### config.mk
export PLATFORM = asap7
export DESIGN_NAME = agrupate
export DESIGN_NICKNAME = d
export VERILOG_FILES = /design/src/rtl/agrupate.sv
export SDC_FILE = /design/constraint.sdc
export NUM_CORES = 1
export LEC_CHECK = 0
export BUFFER_PORTS_ARGS = -buffer_cell BUFx4_ASAP7_75t_R
export CAP_MARGIN = 25
export CORE_MARGIN = 2
export CORE_UTILIZATION = 25
export CORNER = TC
export DETAILED_ROUTE_END_ITERATION = 10
export PLACE_DENSITY_LB_ADDON = 0.15
export SYNTH_ARGS = -nofsm -noshare
export SYNTH_HDL_FRONTEND = slang
export SYNTH_SLANG_ARGS = --single-unit
### constraint.sdc
# times in ps, capacitances in fF
create_clock -name clk -period 2240 [get_ports clk]
set_input_delay 336 -clock clk [delete_from_list [all_inputs] [get_ports clk]]
set_output_delay 336 -clock clk [all_outputs]
set_load 0.5 [all_outputs]
### src/rtl/agrupate.sv
// agrupate: rebuilds GROUP_SIZE-lane result groups from a stream of unique
// results. The repetition matrix carried by the first word of a group decides
// which lanes each incoming result fills.
//
// state | meaning
// ------+-----------------------------------------------------------
// IDLE  | waiting for configure, no input accepted
// RUN   | assembling and emitting groups until the run count is done
module agrupate #(
  parameter int DATA_WIDTH             = 16,
  parameter int GROUP_SIZE             = 4,
  parameter int LOG_MAX_ITERS          = 16,
  parameter int LOG_MAX_READS_PER_ITER = 16,
  parameter int REP_INFO               = GROUP_SIZE * GROUP_SIZE
) (
  input  logic                                 clk,
  input  logic                                 rst,
  input  logic                                 configure,
  input  logic [LOG_MAX_ITERS-1:0]             num_iters,
  input  logic [LOG_MAX_READS_PER_ITER-1:0]    num_reads_per_iter,
  input  logic [DATA_WIDTH+REP_INFO-1:0]       data_in,
  input  logic                                 valid_in,
  output logic                                 avail_out,
  output logic [GROUP_SIZE*DATA_WIDTH-1:0]     data_out,
  output logic                                 valid_out,
  input  logic                                 avail_in
);

  localparam int TOT_W = LOG_MAX_ITERS + LOG_MAX_READS_PER_ITER;
  localparam int ROW_W = (GROUP_SIZE > 1) ? $clog2(GROUP_SIZE) : 1;

  typedef enum logic {S_IDLE, S_RUN} state_t;

  state_t                          r_state;
  state_t                          w_state_nx;
  logic [TOT_W-1:0]                r_total;
  logic [TOT_W-1:0]                r_grp_cnt;
  logic [REP_INFO-1:0]             r_mat;
  logic                            r_started;
  logic [GROUP_SIZE-1:0]           r_filled;
  logic [GROUP_SIZE-1:0]           r_rows_done;
  logic [GROUP_SIZE*DATA_WIDTH-1:0] r_lanes;
  logic [GROUP_SIZE*DATA_WIDTH-1:0] r_data_out;
  logic                            r_valid_out;

  logic [TOT_W-1:0]                w_cfg_total;
  logic                            w_run_done;
  logic                            w_accept;
  logic [DATA_WIDTH-1:0]           w_result;
  logic [REP_INFO-1:0]             w_in_mat;
  logic [REP_INFO-1:0]             w_mat;
  logic [GROUP_SIZE-1:0]           w_row_ok;
  logic [ROW_W-1:0]                w_row_sel;
  logic                            w_found;
  logic [GROUP_SIZE-1:0]           w_row_lanes;
  logic [GROUP_SIZE-1:0]           w_sel_onehot;
  logic [GROUP_SIZE-1:0]           w_filled_nx;
  logic [GROUP_SIZE-1:0]           w_rows_left;
  logic [GROUP_SIZE*DATA_WIDTH-1:0] w_lanes_nx;
  logic                            w_complete;

  assign w_cfg_total = TOT_W'(num_iters) * TOT_W'(num_reads_per_iter);
  assign w_run_done  = (r_grp_cnt == r_total);
  assign w_accept    = valid_in && avail_out;
  assign w_result    = data_in[DATA_WIDTH-1:0];
  // An all-zero matrix on the first word means a single broadcast result.
  assign w_in_mat    = (data_in[DATA_WIDTH +: REP_INFO] == '0)
                       ? REP_INFO'({GROUP_SIZE{1'b1}})
                       : data_in[DATA_WIDTH +: REP_INFO];
  assign w_mat       = r_started ? r_mat : w_in_mat;
  assign data_out    = r_data_out;
  assign valid_out   = r_valid_out;

  // State register
  always_ff @(posedge clk or posedge rst) begin
    if (rst) r_state <= S_IDLE;
    else     r_state <= w_state_nx;
  end

  // Next state and input-side flow control; no accepts once every group is built
  always_comb begin
    w_state_nx = r_state;
    avail_out  = 1'b0;
    case (r_state)
      S_IDLE: begin
        if (configure && (w_cfg_total != '0)) w_state_nx = S_RUN;
      end
      S_RUN: begin
        avail_out = !w_run_done && !(r_valid_out && !avail_in);
        if (w_run_done && (!r_valid_out || avail_in)) w_state_nx = S_IDLE;
      end
      default: w_state_nx = S_IDLE;
    endcase
  end

  // Pick the lowest non-zero matrix row not yet served and merge its lanes
  always_comb begin
    w_row_sel = '0;
    w_found   = 1'b0;
    w_row_ok  = '0;
    for (int r = 0; r < GROUP_SIZE; r++) begin
      w_row_ok[r] = (|w_mat[r*GROUP_SIZE +: GROUP_SIZE]) && !r_rows_done[r];
    end
    for (int r = 0; r < GROUP_SIZE; r++) begin
      if (w_row_ok[r] && !w_found) begin
        w_row_sel = ROW_W'(r);
        w_found   = 1'b1;
      end
    end
    w_row_lanes  = w_mat[w_row_sel*GROUP_SIZE +: GROUP_SIZE];
    w_sel_onehot = GROUP_SIZE'(1) << w_row_sel;
    w_filled_nx  = r_filled | w_row_lanes;
    w_rows_left  = w_row_ok & ~w_sel_onehot;
    w_lanes_nx   = r_lanes;
    for (int c = 0; c < GROUP_SIZE; c++) begin
      if (w_row_lanes[c]) w_lanes_nx[c*DATA_WIDTH +: DATA_WIDTH] = w_result;
    end
    w_complete = w_accept && ((&w_filled_nx) || (w_rows_left == '0));
  end

  // Run bookkeeping, group assembly and the output holding register
  always_ff @(posedge clk or posedge rst) begin
    if (rst) begin
      r_total     <= '0;
      r_grp_cnt   <= '0;
      r_mat       <= '0;
      r_started   <= 1'b0;
      r_filled    <= '0;
      r_rows_done <= '0;
      r_lanes     <= '0;
      r_data_out  <= '0;
      r_valid_out <= 1'b0;
    end else begin
      if ((r_state == S_IDLE) && configure) begin
        r_total   <= w_cfg_total;
        r_grp_cnt <= '0;
      end
      if (r_valid_out && avail_in) r_valid_out <= 1'b0;
      if (w_complete) begin
        r_data_out  <= w_lanes_nx;
        r_valid_out <= 1'b1;
        r_grp_cnt   <= r_grp_cnt + TOT_W'(1);
        r_mat       <= '0;
        r_started   <= 1'b0;
        r_filled    <= '0;
        r_rows_done <= '0;
        r_lanes     <= '0;
      end else if (w_accept) begin
        r_mat       <= w_mat;
        r_started   <= 1'b1;
        r_filled    <= w_filled_nx;
        r_rows_done <= r_rows_done | w_sel_onehot;
        r_lanes     <= w_lanes_nx;
      end
    end
  end

endmodule

# [Yosys cells after proc, flatten, opt, wreduce, memory -nomap -nowiden]
# Index checks and enable logic that the tools add are counted.
[op_classes] bitwise=5 muxes=30 eq_ne=1 shifts=2 add_sub_neg=1 mul=1 reduce_logical=39
[op_table] op="$mux 16" count=8
[op_table] op="$mux 64" count=2
[op_table] op="$mux 32" count=2
[op_table] op="$add 32x1->32 const B" count=1
[op_table] op="$eq 32x32->1" count=1
[op_table] op="$mul 16x16->32" count=1
[op_table] op="$reduce_bool 32->1" count=1
[op_table] op="$logic_not 16->1" count=1
[op_table] op="$mux 4" count=4
[op_table] op="$reduce_or 4->1" count=4
[op_table] op="$shiftx 16x5->4" count=1
[op_table] op="$logic_and 1x1->1" count=15
[op_table] op="$logic_not 1->1" count=11
[op_table] op="$mux 1" count=11
[op_table] op="$or 4x4->4" count=2
[op_table] op="$reduce_bool 2->1" count=3
[op_table] op="$and 4x4->4" count=1
[op_table] op="$logic_not 4->1" count=1
[op_table] op="$mux 2" count=2
[op_table] op="$not 4->4" count=1
[op_table] op="$reduce_and 4->1" count=1
[op_table] op="$shl 1x2->4 const A" count=1
[op_table] op="$logic_or 1x1->1" count=2
[op_table] op="$pmux 1 s2" count=1
[op_table] op="$not 1->1" count=1
[totals] inputBits=69 elab_cells=89 register_bits=219

# [Depth between registers and ports, before layout]
# Gate-level depths: netlist (run 1).
[logic_depth] depth_word=22 ltp_mapped=26

# [Worst setup path after synthesis (run 1)]
# OpenSTA, ideal clock, no wires.
[synth_path] path_kind="input to register" start="input num_iters[0]" end="register r_state" required_ps=2231.7 n_path_buf=3 stages=22 path_slack_ps=1026.4 arrival_time_ps=1205.2 cell_sequence="BUFx2 BUFx2 BUFx2 AND2x2 FAx1 INVx1 FAx1 OR3x1 INVx1 FAx1 NOR2x1 FAx1 XNOR2x2 AOI22x1 OA21x2 XOR2x2 OR5x1 OR5x1 OR5x1 OR5x1 OR5x1 OA21x2"
[synth_between] elab_chain_len=5
[synth_lines] element="start: declaration" line_no="19" source="input logic [LOG_MAX_ITERS-1:0] num_iters,"
[synth_lines] element="$mul 16x16->32" line_no="62" source="assign w_cfg_total = TOT_W'(num_iters) * TOT_W'(num_reads_per_iter);"
[synth_lines] element="$reduce_bool 32->1" line_no="86" source="if (configure && (w_cfg_total != '0)) w_state_nx = S_RUN;"
[synth_lines] element="$logic_and 1x1->1" line_no="86"
[synth_lines] element="$mux 1" line_no="86"
[synth_lines] element="$pmux 1 s2" line_no="84" source="case (r_state)"
[synth_lines] element="named net w_state_nx" line_no="35" source="state_t w_state_nx;"
[synth_lines] element="end signal: assignment" line_no="77" source="else r_state <= w_state_nx;"
[synth_lines] element="end: declaration" line_no="34" source="state_t r_state;"
# The timed path passes the listed nets, and every way through them passes these cells.
# A chain may end at the register's enable or synchronous reset.

# [Final worst setup path (run 1)]
# Ends and elaborated chain as after synthesis.

==> results of run 1 <==
-- registers in the layout, indices dropped and copies added, names as in the netlist, 4 cells and up --
signal and cells:
data_out 64, r_filled 4, r_grp_cnt 32, r_lanes 64, r_mat 16, r_rows_done 4, r_total 32
-- final timing paths --
check | start | end | slack [ps] | depth (start not counted)
setup / recovery | num_iters[0] | r_state$_DFF_PP0_ | 1051 | 20
min in group asynchronous | rst | r_total[11]$_DFFE_PP0P_ | 276 | 2
max in group asynchronous | rst | data_out[41]$_DFFE_PP0P_ | 1795 | 3
setup reg to reg | r_started$_DFFE_PP0P_ | r_lanes[21]$_DFFE_PP0P_ | 1449 | 11
hold / removal | r_mat[6]$_DFFE_PP0P_ | r_mat[6]$_DFFE_PP0P_ | 55 | 1
hold reg to reg | r_mat[6]$_DFFE_PP0P_ | r_mat[6]$_DFFE_PP0P_ | 55 | 1
-- per-stage QoR --
stage	setup WS (ps)	hold WS, ps
3_5_place_dp	959.7	55.36
3_3_place_gp	969.9	55.16
4_1_cts	1047	55.31
6_report	1051	54.95
2_1_floorplan	1026	53.82
5_1_grt	1007	56.83
-- metal layers --
metal / up-vias / track usage / share of wire / routed length, um
M7: - / 0 / 0 / 0
M6: 0 / 0 / 0 / 0
M5: 0 / 0.008351 / 0.017 / 133
M4: 71 / 0.009374 / 0.060 / 458
M3: 885 / 0.1265 / 0.50 / 3776
M2: 12450 / 0.1482 / 0.43 / 3233
M1: 7625 / - / - / -
-- placed cells by master, fill, tap and decap left out, types with 18 or more instances in the layout --
| cell | netlist | routed |
|---|---|---|
| BUFx4_ASAP7_75t_R | 0 | 134 |
| AND5x1_ASAP7_75t_R | 18 | 18 |
| FAx1_ASAP7_75t_R | 189 | 189 |
| TIEHIx1_ASAP7_75t_R | 1 | 219 |
| OA21x2_ASAP7_75t_R | 109 | 109 |
| DFFASRHQNx1_ASAP7_75t_R | 219 | 219 |
| XNOR2x2_ASAP7_75t_R | 71 | 71 |
| MAJx2_ASAP7_75t_R | 27 | 27 |
| AND4x1_ASAP7_75t_R | 43 | 43 |
| AND2x2_ASAP7_75t_R | 326 | 326 |
| NOR2x1_ASAP7_75t_R | 74 | 74 |
| AO21x1_ASAP7_75t_R | 169 | 169 |
| OR3x1_ASAP7_75t_R | 30 | 30 |
| NAND2x1_ASAP7_75t_R | 104 | 104 |
| INVx1_ASAP7_75t_R | 507 | 506 |
| XOR2x2_ASAP7_75t_R | 77 | 77 |
| OR2x2_ASAP7_75t_R | 41 | 41 |
| AO32x1_ASAP7_75t_R | 91 | 91 |
| AND3x1_ASAP7_75t_R | 26 | 26 |
| OR4x1_ASAP7_75t_R | 31 | 31 |
| AOI21x1_ASAP7_75t_R | 33 | 33 |
-- cell type report --
class | instances | area share
Multi-Input combinational cell | 1563 | 0.5587
Sequential cell | 219 | 0.2532
Inverter | 507 | 0.06776
Timing Repair Buffer | 145 | 0.04589
Tie cell | 219 | 0.02921
Tap cell | 318 | 0.02828
Clock buffer | 19 | 0.01574
Clock inverter | 5 | 0.001245
-- cell families (layout without fill, tap and decap cells) --
group	count (synthesis)	in the layout	share of synthesized area
other	1	219	0.0001465
adder cells (fa/ha/maj)	216	216	0.1411
buffers and inverters	646	676	0.1083
AO/OA/AOI/OAI	486	486	0.1759
XOR/XNOR	148	148	0.07949
flip-flops	219	219	0.2780
AND/OR/NAND/NOR	713	713	0.2171
==> summary.txt, run 1 <==
Timing
  – Clock skew after layout: roughly 7.6 ps
  – Setup violation total in the final timing report: 0
  – Period Utilization, post-route: 0.5307
  – Period minus WS final: 1189 ps
  – Fmax: about 840 MHz
  – Worst-case headroom to the max-slew limit: 0.1944
  – Number of max-slew violations in the final report: 0
  – Final TNS setup: 0 ps
  – RSZ-0062 raised after global routing: false
  – Count of endpoints failing hold in the final timing report: 0
  – Transition time at the pin with the least slew margin: between 200 and 300 ps

Route
  – Initial DRC Count: roughly 580
  – Detailed-route vias per instance: 7.022
  – DR vias: about 21000
  – Post-detailed-route DRC marker count: 0
  – Detail Route Antenna Nets: 0
  – DRT Wirelength: roughly 7600 um
  – Pre-Repair DR Iteration Count: 4
  – Average wire per cell in the routed design: ~2.5 um

Logic synthesis
  – Post-Syn Area: approximately 300 sq um
  – Gate count of the mapped netlist: 2429
  – Yosys top cell area share: 0.2780
  – Synth cell types: 39
  – Seq/Total Area, Yosys: 0.2780
  – Most frequently used cell type in the post-synthesis netlist: INVx1_ASAP7_75t_R
  – Syn. warnings: 1
  – Post-synth top area cell: DFFASRHQNx1_ASAP7_75t_R
  – Leading register cell type out of synthesis: DFFASRHQNx1_ASAP7_75t_R
  – Flip-flop and latch count after synthesis: between 200 and 250
  – Top area cells in the synthesized netlist: DFFASRHQNx1_ASAP7_75t_R, FAx1_ASAP7_75t_R, AND2x2_ASAP7_75t_R, INVx1_ASAP7_75t_R, AO21x1_ASAP7_75t_R
  – Avg Synthesized Cell Area: roughly 0.12 sq um
  – Commonest cells in the netlist: INVx1_ASAP7_75t_R, AND2x2_ASAP7_75t_R, DFFASRHQNx1_ASAP7_75t_R
  – Proportion of register bits with asynchronous set or reset after synthesis: 1.000

CTS
  – TritonCTS clock tree: done
  – Hold buffer count at CTS: 0
  – Post_cts resized: 0
  – CTS Buf Count: 14
  – Post-CTS clock slew at the launch and capture registers of the worst setup and hold paths: between 15 and 20 ps
  – # H-tree levels: 1
  – Clock latency of the later-clocked register in the worst-skew pair: 84 ps
  – Buffer cell driving the clock tree root: BUFx8_ASAP7_75t_R
  – Number of buffers inserted to repair setup after CTS: 0
  – CTS sink count: around 220
  – CTS max path bufs: 3

Final layout
  – Diodes inserted: 0
  – Final nets: between 2000 and 3000
  – Combined area of the multi-input logic cells: around 180 sq um
  – Layout Cells excl Fill: 2995
  – Post-Layout Inst Area: approximately 330 sq um
  – Fraction of final layout cells with drive strength greater than 1: 0.3171
  – Final design utilization: 0.2771
  – Sequential cell area: approximately 83 sq um
  – Number of filler cells placed in the layout: around 5500
  – Post-synthesis to final-layout area growth: 9.820%

Floorplanning
  – Die ar.: between 1000 and 1500 sq um
  – Floorplan die height: just under 40 um
  – Cell row count: roughly 130
  – I/O pins: 135
  – Die extent in x: just under 40 um
  – Total core area: ~1200 sq um
  – Initial Utilization: 0.2524

Setup path
  – Buf+Inv Stages, Crit Path: 3
  – Critical path start-end classification: input port to register
  – Crit path max fanout: 28
  – Startpoint class of the critical path: input port
  – CP arrival: 1262 ps
  – Max stage delay on crit path: approximately 160 ps
  – Worst Path Required: about 2300 ps
  – Dominant cell type by count on the critical path: OR5x1_ASAP7_75t_R
  – Critical path capture point type: register
  – Largest delay share family, worst path: simple AND/OR/NAND/NOR gates
  – Slowest library cell on the worst path: FAx1_ASAP7_75t_R
  – Cell-by-cell listing of the critical path: BUFx4 > AND2x2 > FAx1 > INVx1 > FAx1 > OR3x1 > INVx1 > FAx1 > XOR2x2 > FAx1 > NAND2x1 > OA211x2 > OA21x2 > XOR2x2 > OR5x1 > OR5x1 > OR5x1 > OR5x1 > OR5x1 > OA21x2

GRT
  – Global-route wire length before repair: ~12000 um
  – Total overflow reported by the global router: 0
  – Via count of the first global-routing pass: roughly 20000
  – Largest net degree at the start of global routing: ~130
  – Global Route Usage Sum: 0.06054

Run
  – Max_cap viols: 0

Placement
  – Count of input and output buffers: 134
  – Post-placement cell count: between 2000 and 3000
  – Placed instance area: 322.3 sq um
  – Final GP Congestion: about 0.55
  – DP HPWL: around 5700 um

Status
  – Result of the run: finished clean

Worst hold path
  – HP Class: register to register
Power of run 1 is left out: the tool's default activity adds up to more than one toggle a clock period on the data nets, which glitch-free logic cannot reach.
==> inputs of run 2 (changes only) <==
- clock period: 2240 -> 1195 ps (I/O delays scaled with it)
==> summary.txt, run 2 (synthesized netlist as in run 1, its figures left out) <==
GRT
  – Largest net degree at the start of global routing: between 150 and 200
  – Global Route Usage Sum: 0.05965
  – Global-route wire length before repair: around 11000 um
  – Via count of the first global-routing pass: roughly 19000
  – Total overflow reported by the global router: 0

Route
  – DR vias: 21060
  – Amount of wire on M4 after detailed routing: around 400 um
  – Detail Route Antenna Nets: 0
  – Pre-Repair DR Iteration Count: 4
  – Post-detailed-route DRC marker count: 0
  – Initial DRC Count: approximately 470
  – Average wire per cell in the routed design: approximately 2.5 um
  – DRT Wirelength: ~7500 um
  – Detailed-route vias per instance: approximately 7.0
  – Wire length on M2: about 3300 um
  – Routed wire length on M3: about 3700 um

Final layout
  – Post-synthesis to final-layout area growth: 9.800%
  – Fraction of final layout cells with drive strength greater than 1: 0.3171
  – Number of filler cells placed in the layout: between 5000 and 6000
  – Final nets: 2927
  – Top library cells by usage in the layout, fill and taps aside: INVx1_ASAP7_75t_R, AND2x2_ASAP7_75t_R, DFFASRHQNx1_ASAP7_75t_R, TIEHIx1_ASAP7_75t_R, FAx1_ASAP7_75t_R
  – Combined area of the multi-input logic cells: roughly 180 sq um
  – Most common cell after layout, fill and taps aside: INVx1_ASAP7_75t_R
  – Post-Layout Inst Area: about 330 sq um
  – Diodes inserted: 0
  – Sequential cell area: roughly 83 sq um

Timing
  – Period minus WS final: 1047 ps
  – Period Utilization, post-route: 0.8762
  – Worst hold margin: 54.62 ps
  – Setup violation total in the final timing report: 0
  – Clock skew after layout: slightly below 9 ps
  – Count of endpoints failing hold in the final timing report: 0
  – Worst-case headroom to the max-slew limit: 0.1647
  – Transition time at the pin with the least slew margin: 267.3 ps
  – Final TNS setup: 0 ps
  – Post-layout worst setup margin: around 150 ps
  – RSZ-0062 raised after global routing: false
  – Fmax: between 900 and 1000 MHz
  – Number of max-slew violations in the final report: 0

Floorplanning
  – I/O pins: ~140
  – Die ar.: approximately 1500 sq um
  – Floorplan die height: roughly 39 um
  – Initial Utilization: 0.2524
  – Total core area: 1183 sq um
  – Cell row count: between 100 and 150
  – Die extent in x: roughly 39 um

Setup path
  – Critical path capture point type: register
  – Startpoint class of the critical path: input port
  – CP arrival: 1121 ps
  – Worst Path Required: roughly 1300 ps
  – Worst reg2reg setup slack: between 400 and 500 ps
  – Critical path start-end classification: input port to register
  – Crit path max fanout: 28

CTS
  – # H-tree levels: 1
  – CTS sink count: 219
  – Post-CTS clock slew at the launch and capture registers of the worst setup and hold paths: around 15 ps
  – Buffer cell driving the clock tree root: BUFx8_ASAP7_75t_R
  – CTS Buf Count: 14
  – Number of buffers inserted to repair setup after CTS: 0
  – Hold buffer count at CTS: 0
  – CTS max path bufs: 3
  – Post_cts resized: 0
  – TritonCTS clock tree: done
  – Clock latency of the later-clocked register in the worst-skew pair: 85 ps

Status
  – Result of the run: finished clean

Placement
  – Post-place setup slack: 55.76 ps
  – Placed instance area: between 300 and 400 sq um
  – Count of input and output buffers: approximately 130
  – DP HPWL: roughly 5600 um
  – Final GP Congestion: between 0.5 and 0.6

Worst hold path
  – HP Class: register to register

Run
  – Max_cap viols: 0
[run 2: cell type report]
type | count | share of cell area
multi-input combinational | 1563 | 0.5588
tap | 318 | 0.02828
tie | 219 | 0.02922
clock buffer | 23 | 0.01623
clock inverter | 1 | 0.0002224
sequential | 219 | 0.2532
timing repair buffer | 145 | 0.04625
inverter | 507 | 0.06777
[run 2: critical path: stages]
cell and delay, ps:
BUFx4_ASAP7_75t_R 42, AND2x2_ASAP7_75t_R 36, FAx1_ASAP7_75t_R 41, INVx1_ASAP7_75t_R 21, FAx1_ASAP7_75t_R 61, OR3x1_ASAP7_75t_R 36
INVx1_ASAP7_75t_R 17, FAx1_ASAP7_75t_R 70, XOR2x2_ASAP7_75t_R 49, FAx1_ASAP7_75t_R 160, NAND2x1_ASAP7_75t_R 46, OA211x2_ASAP7_75t_R 36
OA21x2_ASAP7_75t_R 27, XOR2x2_ASAP7_75t_R 29, OR5x1_ASAP7_75t_R 46, OR5x1_ASAP7_75t_R 49, OR5x1_ASAP7_75t_R 45, OR5x1_ASAP7_75t_R 47
OR5x1_ASAP7_75t_R 47, OA21x2_ASAP7_75t_R 25
[run 2: final timing paths]
check	startpoint	to	depth (start not counted)
hold reg to reg	r_mat[4]$_DFFE_PP0P_	r_mat[4]$_DFFE_PP0P_	1
hold / removal	r_mat[4]$_DFFE_PP0P_	r_mat[4]$_DFFE_PP0P_	1
min in group asynchronous	rst	data_out[28]$_DFFE_PP0P_	2
setup reg to reg	r_started$_DFFE_PP0P_	r_lanes[25]$_DFFE_PP0P_	11
max in group asynchronous	rst	r_mat[14]$_DFFE_PP0P_	3
setup / recovery	num_iters[0]	r_state$_DFF_PP0_	20
[run 2: routing by layer]
layer | vias to the layer above | GRT usage | part of all wire
M7 | - | 0 | 0
M3 | 828 | 0.1210 | 0.49
M5 | 0 | 0.008802 | 0.019
M4 | 89 | 0.008783 | 0.053
M1 | 7626 | - | -
M6 | 0 | 0 | 0
M2 | 12520 | 0.1504 | 0.44
[run 2: per-stage QoR]
stage                     utilization  std cells
after floorplan                     -       2647
after global placement         0.2721       2968
after detailed placement       0.2725       2971
after CTS                      0.2771       2995
after global routing           0.2771       2995
final                          0.2771       2995
Power of run 2 is left out for the same reason.
==> inputs of run 3 (changes only) <==
- clock period: 1195 -> 975 ps (I/O delays scaled with it)
==> summary.txt, run 3 (synthesized netlist as in run 1, its figures left out) <==
Status
  – Result of the run: finished clean

CTS
  – Post-CTS clock slew at the launch and capture registers of the worst setup and hold paths: between 15 and 20 ps
  – # H-tree levels: 1
  – Clock latency of the later-clocked register in the worst-skew pair: 85 ps
  – Number of buffers inserted to repair setup after CTS: 0
  – Buffer cell driving the clock tree root: BUFx8_ASAP7_75t_R
  – Post_cts resized: 0
  – TritonCTS clock tree: done
  – CTS sink count: 219
  – CTS Buf Count: 15
  – Hold buffer count at CTS: 0
  – CTS max path bufs: 3

GRT
  – Global-route wire length before repair: roughly 11000 um
  – Total overflow reported by the global router: 0
  – Via count of the first global-routing pass: roughly 20000
  – Global Route Usage Sum: 0.05931
  – Largest net degree at the start of global routing: about 120

Timing
  – Count of endpoints failing hold in the final timing report: 0
  – Fmax: 1097 MHz
  – Period minus WS final: a little over 900 ps
  – Period Utilization, post-route: 0.9352
  – Setup violation total in the final timing report: 0
  – Clock skew after layout: 8.677 ps
  – Transition time at the pin with the least slew margin: 238.6 ps
  – Final TNS setup: 0 ps
  – Number of max-slew violations in the final report: 0
  – RSZ-0062 raised after global routing: false
  – Worst-case headroom to the max-slew limit: 0.2545
  – Post-layout worst setup margin: between 60 and 70 ps

Setup path
  – Max stage delay on crit path: between 80 and 90 ps
  – Worst Path Required: around 1000 ps
  – Dominant cell type by count on the critical path: FAx1_ASAP7_75t_R
  – Cell-by-cell listing of the critical path: BUFx4 > AND2x2 > FAx1 > INVx1 > FAx1 > INVx1 > FAx1 > INVx1 > FAx1 > INVx1 > FAx1 > INVx1 > FAx1 > XOR2x2 > NAND2x1 > OR4x1 > AND2x2 > XNOR2x2 > OR3x1 > OR5x1 > OR5x1 > OR5x1 > OA21x2
  – Critical path start-end classification: input port to register
  – CP arrival: around 1000 ps
  – Startpoint class of the critical path: input port
  – Slowest library cell on the worst path: FAx1_ASAP7_75t_R
  – Crit path max fanout: 12
  – Critical path capture point type: register

Final layout
  – Diodes inserted: 0
  – Post-synthesis to final-layout area growth: 12.42%
  – Fraction of final layout cells with drive strength greater than 1: 0.3364
  – Final nets: 3004
  – Number of filler cells placed in the layout: 5535
  – Most common cell after layout, fill and taps aside: INVx1_ASAP7_75t_R
  – Top library cells by usage in the layout, fill and taps aside: INVx1_ASAP7_75t_R, AND2x2_ASAP7_75t_R, DFFASRHQNx1_ASAP7_75t_R, TIEHIx1_ASAP7_75t_R, FAx1_ASAP7_75t_R

Placement
  – DP HPWL: 5744 um
  – Final GP Congestion: ~0.55
  – Count of input and output buffers: roughly 130
  – Post-place setup slack: -16.78 ps

Route
  – Detailed-route vias per instance: just under 7
  – DRT Wirelength: 7431 um
  – Pre-Repair DR Iteration Count: 4
  – DR vias: ~21000
  – Initial DRC Count: about 560
  – Post-detailed-route DRC marker count: 0
  – Average wire per cell in the routed design: 2.420 um
  – Detail Route Antenna Nets: 0

Floorplanning
  – I/O pins: approximately 140
  – Cell row count: between 100 and 150
  – Die extent in x: just under 40 um
  – Die ar.: about 1500 sq um
  – Floorplan die height: between 30 and 40 um
  – Initial Utilization: 0.2524
  – Total core area: around 1200 sq um

Worst hold path
  – HP Class: register to register

Run
  – Max_cap viols: 0
==> run 3: per-layer routing <==
metal | track usage | part of all wire | routed length, um | vias to the layer above
M7 | 0 | 0 | 0 | -
M6 | 0 | 0 | 0 | 0
M5 | 0.009915 | 0.023 | 170 | 0
M4 | 0.008424 | 0.052 | 385 | 85
M3 | 0.1252 | 0.50 | 3742 | 840
M2 | 0.1429 | 0.42 | 3132 | 12510
M1 | - | - | - | 7780
==> run 3: worst paths after layout <==
path	startpoint	end	slack [ps]	cells past startpoint
max	num_reads_per_iter[1]	r_state$_DFF_PP0_	63	23
max in group asynchronous	rst	r_mat[13]$_DFFE_PP0P_	723	3
min	r_mat[6]$_DFFE_PP0P_	r_mat[6]$_DFFE_PP0P_	55	1
min reg2reg	r_mat[6]$_DFFE_PP0P_	r_mat[6]$_DFFE_PP0P_	55	1
max reg2reg	r_started$_DFFE_PP0P_	r_lanes[24]$_DFFE_PP0P_	220	12
min in group asynchronous	rst	data_out[28]$_DFFE_PP0P_	94	2
==> run 3: metrics by stage <==
stage | cells | instance area [sq um] | utilization | hold slack, ps
3_5_place_dp | 3047 | 329.8 | 0.2787 | 55.47
3_3_place_gp | 3044 | 329.3 | 0.2783 | 55.09
4_1_cts | 3071 | 335.7 | 0.2837 | 54.91
2_1_floorplan | 2647 | 309.1 | - | 53.82
5_1_grt | 3071 | 335.7 | 0.2837 | 55.95
6_report | 3071 | 335.7 | 0.2837 | 54.56
==> run 3: final cells by class <==
| cell class | count | area, sq um | area share |
|---|---|---|---|
| multi-input cells | 1563 | 183.3 | 0.5461 |
| flip-flops and latches | 219 | 83.02 | 0.2473 |
| repair buffers | 221 | 22.34 | 0.06654 |
| inverters | 507 | 22.23 | 0.06624 |
| tie cells | 219 | 9.579 | 0.02854 |
| well taps | 318 | 9.273 | 0.02762 |
| clock buffers | 21 | 5.409 | 0.01611 |
| clock inverters | 3 | 0.5103 | 0.001520 |
==> run 3: critical path: cells and delay by family <==
| family | cells | cell delay (ps) |
|---|---|---|
| and+or+nand+nor | 8 | 274 |
| buffers and inverters | 6 | 133 |
| adders and majority gates | 6 | 323 |
| xor gates and xnor gates | 2 | 77 |
| AOI/OAI and AO/OA | 1 | 25 |
Power of run 3 is left out for the same reason.
